--- src/rtl/word_fetch16.sv ---
// word_fetch16: reads two consecutive bytes over a req/ack handshake,
// assembles them into a 16-bit word and presents it with a one-cycle
// valid strobe. A bounded wait per byte aborts stalled fetches with an
// error pulse.
//
// Parameters:
//   LITTLE_ENDIAN 1: byte at addr -> word_out_o[7:0]; 0: -> word_out_o[15:8]
//   TIMEOUT       max cycles waited for mem_ack_i per byte; 0 disables
// Ports:
//   clk_i         clock, rising edge
//   res_ni        synchronous active-low reset
//   start_i       request a fetch (accepted when not fetching)
//   addr_i        byte address of first byte, latched on accept
//   busy_o        high in every state except IDLE
//   mem_req_o     memory read request
//   mem_addr_o    byte address of current request
//   mem_ack_i     memory completes current byte this cycle
//   mem_data_i    read byte, valid with mem_ack_i
//   word_out_o    assembled word, holds until next successful fetch
//   word_valid_o  one-cycle pulse, word_out_o newly valid
//   err_o         one-cycle pulse, fetch aborted by timeout
module word_fetch16 #(
  parameter bit          LITTLE_ENDIAN = 1'b1,
  parameter int unsigned TIMEOUT       = 15
) (
  input  logic        clk_i,
  input  logic        res_ni,
  input  logic        start_i,
  input  logic [15:0] addr_i,
  output logic        busy_o,
  output logic        mem_req_o,
  output logic [15:0] mem_addr_o,
  input  logic        mem_ack_i,
  input  logic [7:0]  mem_data_i,
  output logic [15:0] word_out_o,
  output logic        word_valid_o,
  output logic        err_o
);

  localparam int unsigned CNT_W = (TIMEOUT < 2) ? 1 : $clog2(TIMEOUT + 1);

  typedef enum logic [1:0] {
    IDLE  = 2'd0,
    RD_LO = 2'd1,
    RD_HI = 2'd2,
    DONE  = 2'd3
  } state_e;

  state_e             state_q, state_d;
  logic [15:0]        mem_addr_q, mem_addr_d;
  logic [7:0]         first_q, first_d;
  logic [15:0]        word_q, word_d;
  logic [CNT_W-1:0]   cnt_q, cnt_d;
  logic               err_d;
  logic               busy_q, mem_req_q, word_valid_q, err_q;
  logic               timeout_hit;

  // A pending ack always wins over the timeout in the same cycle.
  assign timeout_hit = (TIMEOUT != 0) && (cnt_q == CNT_W'(TIMEOUT)) && !mem_ack_i;

  // Next-state and datapath.
  always_comb begin
    state_d    = state_q;
    mem_addr_d = mem_addr_q;
    first_d    = first_q;
    word_d     = word_q;
    cnt_d      = cnt_q;
    err_d      = 1'b0;

    unique case (state_q)
      // DONE hands back to IDLE on the same edge, so a start seen there is
      // accepted exactly as IDLE would; this gives 1 word per 3 cycles.
      IDLE, DONE: begin
        if (start_i) begin
          mem_addr_d = addr_i;
          cnt_d      = '0;
          state_d    = RD_LO;
        end else begin
          state_d    = IDLE;
        end
      end
      RD_LO: begin
        if (mem_ack_i) begin
          first_d    = mem_data_i;
          mem_addr_d = mem_addr_q + 16'd1;
          cnt_d      = '0;
          state_d    = RD_HI;
        end else if (timeout_hit) begin
          err_d   = 1'b1;
          state_d = IDLE;
        end else begin
          cnt_d = cnt_q + CNT_W'(1);
        end
      end
      RD_HI: begin
        if (mem_ack_i) begin
          word_d  = LITTLE_ENDIAN ? {mem_data_i, first_q} : {first_q, mem_data_i};
          state_d = DONE;
        end else if (timeout_hit) begin
          err_d   = 1'b1;
          state_d = IDLE;
        end else begin
          cnt_d = cnt_q + CNT_W'(1);
        end
      end
      default: state_d = IDLE;
    endcase
  end

  // State and registered outputs, all derived from the next state.
  always_ff @(posedge clk_i) begin
    if (!res_ni) begin
      state_q      <= IDLE;
      mem_addr_q   <= '0;
      first_q      <= '0;
      word_q       <= '0;
      cnt_q        <= '0;
      busy_q       <= 1'b0;
      mem_req_q    <= 1'b0;
      word_valid_q <= 1'b0;
      err_q        <= 1'b0;
    end else begin
      state_q      <= state_d;
      mem_addr_q   <= mem_addr_d;
      first_q      <= first_d;
      word_q       <= word_d;
      cnt_q        <= cnt_d;
      busy_q       <= (state_d != IDLE);
      mem_req_q    <= (state_d == RD_LO) || (state_d == RD_HI);
      word_valid_q <= (state_d == DONE);
      err_q        <= err_d;
    end
  end

  assign busy_o       = busy_q;
  assign mem_req_o    = mem_req_q;
  assign mem_addr_o   = mem_addr_q;
  assign word_out_o   = word_q;
  assign word_valid_o = word_valid_q;
  assign err_o        = err_q;

endmodule

--- config.mk ---
export PLATFORM = ihp-sg13g2
export DESIGN_NAME = word_fetch16
export DESIGN_NICKNAME = d
export VERILOG_FILES = /design/src/rtl/word_fetch16.sv
export SDC_FILE = /design/constraint.sdc
export NUM_CORES = 1
export LEC_CHECK = 0
export ABC_AREA = 1
export BUFFER_PORTS_ARGS = -buffer_cell sg13g2_buf_1
export CAP_MARGIN = 10
export CORE_MARGIN = 22
export CORE_UTILIZATION = 40
export CTS_CLUSTER_SIZE = 4
export DETAILED_ROUTE_END_ITERATION = 10
export PLACE_DENSITY = 0.74
export SYNTH_ARGS = -nofsm -noshare
export SYNTH_HDL_FRONTEND = slang
export SYNTH_SLANG_ARGS = --single-unit
--- constraint.sdc ---
create_clock -name clk_i -period 1.8 [get_ports clk_i]
set_input_delay 0.09 -clock clk_i [delete_from_list [all_inputs] [get_ports clk_i]]
set_output_delay 0.09 -clock clk_i [all_outputs]
set_load 0.01 [all_outputs]
==> results of run 1 <==
[final cells by class]
type,instances,area share
sequential,50,0.450
clock inverter,6,0.00600
tie,50,0.0666
multi-input combinational,170,0.292
clock buffer,9,0.0240
inverter,45,0.0456
timing repair buffer,87,0.116
[where the power goes]
part | total, mW | internal [mW] | switching, mW
Clock | 0.441 | 0.194 | 0.246
Combinational | 0.306 | 0.107 | 0.199
Sequential | 1.66 | 1.62 | 0.0399
[placed cells by master (no fill, tap or decap)]
cell type / n
buf_1: 86
dfrbpq_1: 50
tiehi: 50
inv_1: 49
a21oi_1: 47
o21ai_1: 38
nand2_1: 28
nor2_1: 11
nor3_1: 10
buf_4: 9
a221oi_1: 6
nand3_1: 5
a21o_1: 5
xor2_1: 4
nand2b_1: 4
nor3_2: 3
inv_2: 2
nand4_1: 2
nand2_2: 1
nor2_2: 1
xnor2_1: 1
a21oi_2: 1
and2_1: 1
a22oi_1: 1
and3_1: 1
buf_2: 1
[state kept, by name (all words and copies together), names as in the netlist, 2 cells and up]
register	count
cnt_q	4
state_q	2
mem_addr_o	16
first_q	8
word_out_o	16
[logic make-up (layout without fill, tap and decap cells)]
group | count (synthesis) | count (layout) | synth area share
AO/OA/AOI/OAI | 98 | 98 | 0.214
XOR/XNOR | 5 | 5 | 0.0164
buffers and inverters | 59 | 147 | 0.0864
flip-flops | 50 | 50 | 0.553
other | 1 | 50 | 0.00164
AND/OR/NAND/NOR | 67 | 67 | 0.129
[critical path: cells and delay by family, from the launching register on]
kind,cells,cell delay [ns]
compound gates,2,0.14
flops,1,0.21
simple gates,6,0.87
buf+inv,1,0.12
xor+xnor,1,0.14
[through the flow]
step / setup WS [ns] / instances / hold WS [ns] / total power, mW / area [sq um]
after detailed placement: 0.173 / 401 / 0.275 / 1.99 / 5270
final: 0.192 / 417 / 0.0362 / 2.41 / 5450
after CTS: 0.164 / 416 / 0.0183 / 2.43 / 5440
after floorplan: 0.351 / 329 / 0.196 / 1.87 / 4780
after global placement: 0.246 / 401 / 0.270 / 1.98 / 5270
after global routing: 0.0351 / 417 / 0.0106 / 2.51 / 5450
[how the worst max path moves through the flow]
stage                     endpoint  depth (start not counted)
CTS                 mem_addr_o[14]                          9
global route        mem_addr_o[15]                         12
global placement    mem_addr_o[15]                         11
detailed placement  mem_addr_o[14]                          9
finish              mem_addr_o[14]                         10
floorplan           mem_addr_o[15]                         11
[metal layers]
| metal | vias up | track usage | part of all wire |
|---|---|---|---|
| Metal4 | 0 | 0.00296 | 0.029 |
| Metal3 | 34 | 0.0872 | 0.45 |
| Metal2 | 954 | 0.140 | 0.53 |
| Metal5 | - | 0 | 0 |
| Metal1 | 1190 | - | - |
==> out/results.ini, run 1 <==
[setup_path]
required_ns=1.91
crit_arrival_ns=1.72
start_kind=flop
cp-end-kind=flop
worst_r2r_startpoint=mem_addr_o[1]
worstPathMaxFanout=5
worstSetupPathType=flop to flop
slowest_delay_ns=0.23
r2r_cells=10
worstReg2RegEnd=mem_addr_o[14]
r2r_slack_ns=0.19
crit_start=mem_addr_o[1]
path_cells=nand2_2 -> nor3_2 -> nand4_1 -> nor3_2 -> nand4_1 -> buf_2 -> nor3_2 -> xor2_1 -> o21ai_1 -> a21oi_1
crit_top_cell=nor3_2
cp_slowest_cell=nand4_1

[placed_design]
gp_congestion=0.530
port_buffers=63
place_hpwl_mm=7.20

[logic_synthesis]
synth_seq_area_share=0.553
synth_cell_types=28
ys_ff_latch=50
syn-instance-count=280
syn-cell-area_sq_mm=0.00443
yosysWarnings=1
post-synth-top-area-fraction=0.553
synth_top_flop_cell=dfrbpq_1
yosysTopAreaCell=dfrbpq_1
synth.most_common_cell=dfrbpq_1
netlist_top_cells_count=dfrbpq_1 (50), a21oi_1 (47), inv_1 (43)
syn_area_per_cell_sq_um=15.8
synth_area_leaders=dfrbpq_1 (55%), a21oi_1 (9.6%), o21ai_1 (7.8%)

[pwr]
powerDensity_mw_per_mm2=442
leakagePower_nw=346
vdd.ir_drop.worst_mv=3.66

[finish]
n_antenna_cell=0
nets=441
fillers=642
drive_gt1_frac=0.0432
fin_util=0.508
area.sequential_sq_mm=0.00245
multi_input_area_sq_mm=0.00159
area_growth_pct=23.0

[sta]
finalSetupViolations=0
setup_tns_ns=0
finClkSkew_ns=0.00724
slew_violations=0
layout_min_cycle_time_ns=1.61
rsz0062_at_grt=no
relSlewSlack=0.881
period_share=0.894
max_freq_ghz=0.622
tightest_slew_ns=0.298
hold_violations=0
drv_fanout=0

[route]
wl_metal2_mm=4.62
dr.pass1.iters=4
avgRoutedWirePerCell_microns=21.1
vias=2178
drt-initial-drc-count=88
ant_nets=0
dr_wl_metal3_mm=3.92
vias_per_cell=5.22
drt-total-wl_mm=8.80
drc_errors=0
metal4WireLength_microns=256

[min_path]
hold_path_end=word_out_o[8]
holdPathStages=3
hold_class=input pin to flop
hold_start=mem_data_i[0]

[job]
maxCapViolCount=0

[cts]
cts.repair.resized=0
cts_num_sinks=50
cts_root_buf=buf_4
clk_latency_ns=0.23
cts_inserted_buffers=9
cts_tree=done
cts-htree-levels=3
postCtsSetupBuffers=0
clock_tree.buffer_depth=2
clk_pin_slew_ns=0.05
postCtsHoldBufs=0

[floorplanning]
dieWidth_microns=149
num_io_pins=64
dieArea_sq_mm=0.0223
core_sq_mm=0.0107
start_util=0.413
rows=27
fp.dieH_microns=149
num_tap_cells=0

[global_route]
grt_pass1_vias=2228
grt_max_degree=9
grt_overflow=0
antenna_found_initial=0
grt_util_all_layers=0.0558
grt_pass1_wl_mm=13.7

[run_status]
status=finished clean

Note: power is estimated with default switching activity, not from simulation.
==> run 2: changes to the inputs <==
--- a/config.mk
+++ b/config.mk
@@ -9,10 +9,10 @@
 export BUFFER_PORTS_ARGS = -buffer_cell sg13g2_buf_1
 export CAP_MARGIN = 10
 export CORE_MARGIN = 22
-export CORE_UTILIZATION = 40
+export CORE_UTILIZATION = 54
 export CTS_CLUSTER_SIZE = 4
 export DETAILED_ROUTE_END_ITERATION = 10
-export PLACE_DENSITY = 0.74
+export PLACE_DENSITY = 0.93
 export SYNTH_ARGS = -nofsm -noshare
 export SYNTH_HDL_FRONTEND = slang
 export SYNTH_SLANG_ARGS = --single-unit
==> out/results.ini, run 2 (synthesis results as in run 1) <==
[run_status]
status=finished clean

[cts]
postCtsHoldBufs=0  ; unchanged
cts_inserted_buffers=9  ; unchanged
cts_root_buf=buf_4
cts.repair.resized=0  ; unchanged
postCtsSetupBuffers=0  ; unchanged
cts_tree=done
clk_latency_ns=0.23  ; about the same
clk_pin_slew_ns=0.05  ; about the same
cts_num_sinks=50  ; unchanged
clock_tree.buffer_depth=2  ; unchanged
cts-htree-levels=3  ; unchanged

[global_route]
antenna_found_initial=0  ; unchanged
grt_pass1_wl_mm=13.4  ; -2.0%
grt_pass1_vias=2149  ; -3.5%
grt_max_degree=9  ; unchanged
grt_util_all_layers=0.0677  ; +0.0119
grt_overflow=0  ; unchanged

[pwr]
vdd.ir_drop.worst_mv=2.94  ; -20%
leakagePower_nw=172  ; -50%
powerDensity_mw_per_mm2=444  ; +0.43%
p_total_mw=2.41  ; about the same

[floorplanning]
core_sq_mm=0.00785  ; -27%
num_io_pins=64  ; unchanged
start_util=0.565  ; +0.152
num_tap_cells=0  ; unchanged
fp.dieH_microns=135  ; -9.8%
rows=23  ; -15%
dieWidth_microns=135  ; -9.8%
dieArea_sq_mm=0.0181  ; -19%

[sta]
finalSetupViolations=0  ; unchanged
rsz0062_at_grt=no
drv_fanout=0  ; unchanged
relSlewSlack=0.866  ; -0.0156
tightest_slew_ns=0.337  ; +0.0390 ns
layout_min_cycle_time_ns=1.63  ; +0.0231 ns
slew_violations=0  ; unchanged
finClkSkew_ns=0.00328  ; -0.00396 ns
hold_violations=0  ; unchanged
max_freq_ghz=0.613  ; -1.4%
setup_tns_ns=0  ; unchanged
period_share=0.906  ; +0.0128

[setup_path]
cp_num_buf_inv=0  ; -1
cp-end-kind=flop
worstSetupPathType=flop to flop
worstPathMaxFanout=5  ; unchanged
start_kind=flop
path_cells=nand2_2 -> nor3_2 -> nand4_1 -> nor3_2 -> nand4_1 -> nor3_2 -> nand2_1 -> nand2_1 -> nand3_1 -> nand2_1 -> a21oi_2
crit_arrival_ns=1.74  ; +0.02 ns
cp_slowest_cell=nand4_1
crit_family=simple AND/OR/NAND/NOR gates
slowest_delay_ns=0.24  ; about the same
required_ns=1.91  ; about the same

[finish]
fin_util=0.691  ; +0.184
mostFrequentLayoutCell=buf_1
fillers=390  ; -39%
area.sequential_sq_mm=0.00245  ; unchanged
area_growth_pct=22.4
final_cell_mix=buf_1 (84), dfrbpq_1 (50), tiehi (50)
nets=438  ; -0.68%
n_antenna_cell=0  ; unchanged
drive_gt1_frac=0.0411  ; -0.00210
multi_input_area_sq_mm=0.00159  ; unchanged

[route]
metal4WireLength_microns=371  ; +45%
dr_wl_metal3_mm=3.69  ; -5.8%
drc_errors=0  ; unchanged
ant_nets=0  ; unchanged
vias=2203  ; +1.1%
vias_per_cell=5.32  ; +1.9%
drt-initial-drc-count=79  ; -10%
wl_metal2_mm=4.48  ; -3.0%
drt-total-wl_mm=8.55  ; -2.8%
avgRoutedWirePerCell_microns=20.6  ; -2.1%
dr.pass1.iters=4  ; unchanged

[job]
maxCapViolCount=0  ; unchanged

[placed_design]
port_buffers=63  ; unchanged
place_hpwl_mm=7.02  ; -2.4%
gp_congestion=0.531  ; about the same

[min_path]
hold_class=input pin to flop

-- run 2: cell types whose count changed in the layout (fill, tap and decap cells not counted) --
cell   before  now
buf_1      86   84
buf_2       1    0
-- run 2: worst reg2reg max path: stages (launching register included) --
cell and delay, ns:
dfrbpq_1 0.21, nand2_2 0.09, nor3_2 0.10, nand4_1 0.21, nor3_2 0.19, nand4_1 0.24
nor3_2 0.18, nand2_1 0.08, nand2_1 0.04, nand3_1 0.07, nand2_1 0.06, a21oi_2 0.05
-- run 2: power breakdown --
part | switching [mW] | internal, mW
sequential | 0.0415 | 1.62
clock | 0.246 | 0.194
combinational | 0.198 | 0.107
total | 0.486 | 1.92
-- run 2: worst paths after layout --
path                                     from        endpoint  slack [ns]  depth (start not counted)
worst max-delay path            mem_addr_o[1]  mem_addr_o[15]        0.17                         11
worst min register to register     first_q[3]   word_out_o[3]        0.29                          2
worst min-delay path            mem_data_i[6]  word_out_o[14]        0.03                          3
worst max register to register  mem_addr_o[1]  mem_addr_o[15]        0.17                         11
-- run 2: through the flow --
step	cells	setup WS, ns	cell area (sq um)	hold WS, ns
4_1_cts	414	0.188	5420	0.0210
6_report	414	0.168	5420	0.0327
2_1_floorplan	329	0.351	4780	0.196
3_3_place_gp	399	0.273	5260	0.268
5_1_grt	414	0.0109	5420	0.0204
3_5_place_dp	399	0.198	5260	0.271
-- run 2: metal layers --
layer,GRT usage,vias up,share of wire
Metal2,0.181,943,0.52
Metal3,0.0987,75,0.43
Metal1,-,1185,-
Metal5,0,-,0
Metal4,0.00211,0,0.043
-- run 2: area by class of cell --
| cell class | instances | share of cell area |
|---|---|---|
| sequential | 50 | 0.452 |
| multi-input combinational | 170 | 0.293 |
| timing repair buffer | 84 | 0.112 |
| tie | 50 | 0.0669 |
| inverter | 45 | 0.0458 |
| clock buffer | 9 | 0.0241 |
| clock inverter | 6 | 0.00602 |
==> run 3: changes to the inputs <==
--- a/config.mk
+++ b/config.mk
@@ -7,12 +7,12 @@
 export LEC_CHECK = 0
 export ABC_AREA = 1
 export BUFFER_PORTS_ARGS = -buffer_cell sg13g2_buf_1
-export CAP_MARGIN = 10
+export CAP_MARGIN = 15
 export CORE_MARGIN = 22
 export CORE_UTILIZATION = 54
 export CTS_CLUSTER_SIZE = 4
 export DETAILED_ROUTE_END_ITERATION = 10
-export PLACE_DENSITY = 0.93
+export PLACE_DENSITY = 0.82
 export SYNTH_ARGS = -nofsm -noshare
 export SYNTH_HDL_FRONTEND = slang
 export SYNTH_SLANG_ARGS = --single-unit
==> out/results.ini, run 3 (synthesis results as in run 1) <==
[floorplanning]
rows=23  ; unchanged
dieArea_sq_mm=0.0181  ; unchanged
dieWidth_microns=135  ; unchanged
fp.dieH_microns=135  ; unchanged
num_tap_cells=0  ; unchanged
core_sq_mm=0.00785  ; unchanged
start_util=0.565  ; unchanged
num_io_pins=64  ; unchanged

[cts]
cts_tree=done
clk_latency_ns=0.24  ; about the same
clock_tree.buffer_depth=2  ; unchanged
cts_inserted_buffers=9  ; unchanged
cts-htree-levels=3  ; unchanged
postCtsHoldBufs=0  ; unchanged
clk_pin_slew_ns=0.05  ; about the same
cts_num_sinks=50  ; unchanged
cts_root_buf=buf_4

[finish]
fillers=425  ; +9.0%
n_antenna_cell=0  ; unchanged
mostFrequentLayoutCell=buf_1
nets=441  ; +0.68%
drive_gt1_frac=0.0432  ; +0.00210
area.sequential_sq_mm=0.00245  ; unchanged
final_cell_mix=buf_1 (86), dfrbpq_1 (50), tiehi (50)
area_growth_pct=23.0
multi_input_area_sq_mm=0.00159  ; unchanged

[sta]
layout_min_cycle_time_ns=1.66  ; +0.0315 ns
tightest_slew_ns=0.304  ; -0.0330 ns
finalSetupViolations=0  ; unchanged
period_share=0.924  ; +0.0175
slew_violations=0  ; unchanged
finClkSkew_ns=0.00600  ; +0.00272 ns
relSlewSlack=0.879  ; +0.0132
drv_fanout=0  ; unchanged
max_freq_ghz=0.601  ; -1.9%
hold_violations=0  ; unchanged
hold_ws_ns=0.0299  ; -0.00279 ns

[placed_design]
port_buffers=63  ; unchanged
gp_congestion=0.523  ; -1.4%
place_hpwl_mm=6.85  ; -2.5%

[route]
vias=2178  ; -1.1%
drc_errors=0  ; unchanged
drt-total-wl_mm=8.47  ; -0.89%
ant_nets=0  ; unchanged
avgRoutedWirePerCell_microns=20.3  ; -1.6%
dr.pass1.iters=4  ; unchanged
drt-initial-drc-count=122  ; +54%
vias_per_cell=5.22  ; -1.8%

[global_route]
grt_pass1_wl_mm=13.7  ; +1.9%
grt_max_degree=9  ; unchanged
antenna_found_initial=0  ; unchanged
grt_overflow=0  ; unchanged
grt_pass1_vias=2286  ; +6.4%
grt_util_all_layers=0.0681  ; +0.000455

[setup_path]
worstSetupPathType=flop to flop
start_kind=flop
cp-end-kind=flop
worstPathMaxFanout=5  ; unchanged
crit_arrival_ns=1.78  ; +0.04 ns
required_ns=1.91  ; about the same

[min_path]
hold_class=input pin to flop

[pwr]
powerDensity_mw_per_mm2=442  ; -0.48%
p_total_mw=2.41  ; about the same
leakagePower_nw=164  ; -4.6%
vdd.ir_drop.worst_mv=4.97  ; +69%

[job]
maxCapViolCount=0  ; unchanged

[run_status]
status=finished clean

-- run 3: cell count changes in the layout (fill, tap and decap cells not counted), sizes merged --
cell,change
buf,+3
-- run 3: repair_timing --
| item | 4_1_cts | 5_1_grt |
|---|---|---|
| resized for setup | 0 | 0 |
| endpoints found under the setup margin | 0 | 2 |
| setup buffers | 0 | 2 |
| hold endpoints to repair | 0 | 0 |
-- run 3: critical path, cell delays in order, from the launching register on --
cell      delay, ns
dfrbpq_1       0.22
nand2_2        0.09
nor3_2         0.11
nand4_1        0.21
nor3_2         0.19
nand4_1        0.19
nor3_2         0.17
xor2_1         0.17
o21ai_1        0.10
a21oi_1        0.08
-- run 3: area by class of cell --
cell class                      instances  area share
Sequential cell                        50       0.450
Multi-Input combinational cell        170       0.292
Timing Repair Buffer                   87       0.116
Tie cell                               50      0.0666
Inverter                               45      0.0456
Clock buffer                            9      0.0240
Clock inverter                          6     0.00600
-- run 3: per-layer routing --
metal	GRT usage	routed length (microns)	vias up
Metal2	0.181	4860	962
Metal5	0	0	-
Metal4	0	96	0
Metal1	-	-	1185
Metal3	0.102	3520	31
-- run 3: report_power, final --
group          internal [mW]  total [mW]  switching (mW)
Sequential              1.62        1.66          0.0411
Clock                  0.194       0.442           0.248
Combinational          0.107       0.303           0.196
Total                   1.92        2.41           0.484
-- run 3: path summary, 6_finish.rpt --
kind | startpoint | endpoint | slack, ns | depth (start not counted)
setup / recovery | mem_addr_o[1] | mem_addr_o[14] | 0.14 | 9
hold / removal | addr_i[1] | mem_addr_o[1] | 0.03 | 3
setup reg to reg | mem_addr_o[1] | mem_addr_o[14] | 0.14 | 9
hold reg to reg | first_q[5] | word_out_o[5] | 0.29 | 2
-- run 3: through the flow --
stage / instances / utilization / TNS [ns] / instance area [sq um] / worst slack (ns)
after floorplan: 329 / - / 0 / 4780 / 0.351
after global routing: 417 / 0.694 / -0.00422 / 5450 / -0.00422
after detailed placement: 400 / 0.672 / 0 / 5270 / 0.101
final: 417 / 0.694 / 0 / 5450 / 0.137
after global placement: 400 / 0.672 / 0 / 5270 / 0.258
after CTS: 415 / 0.692 / 0 / 5430 / 0.0816
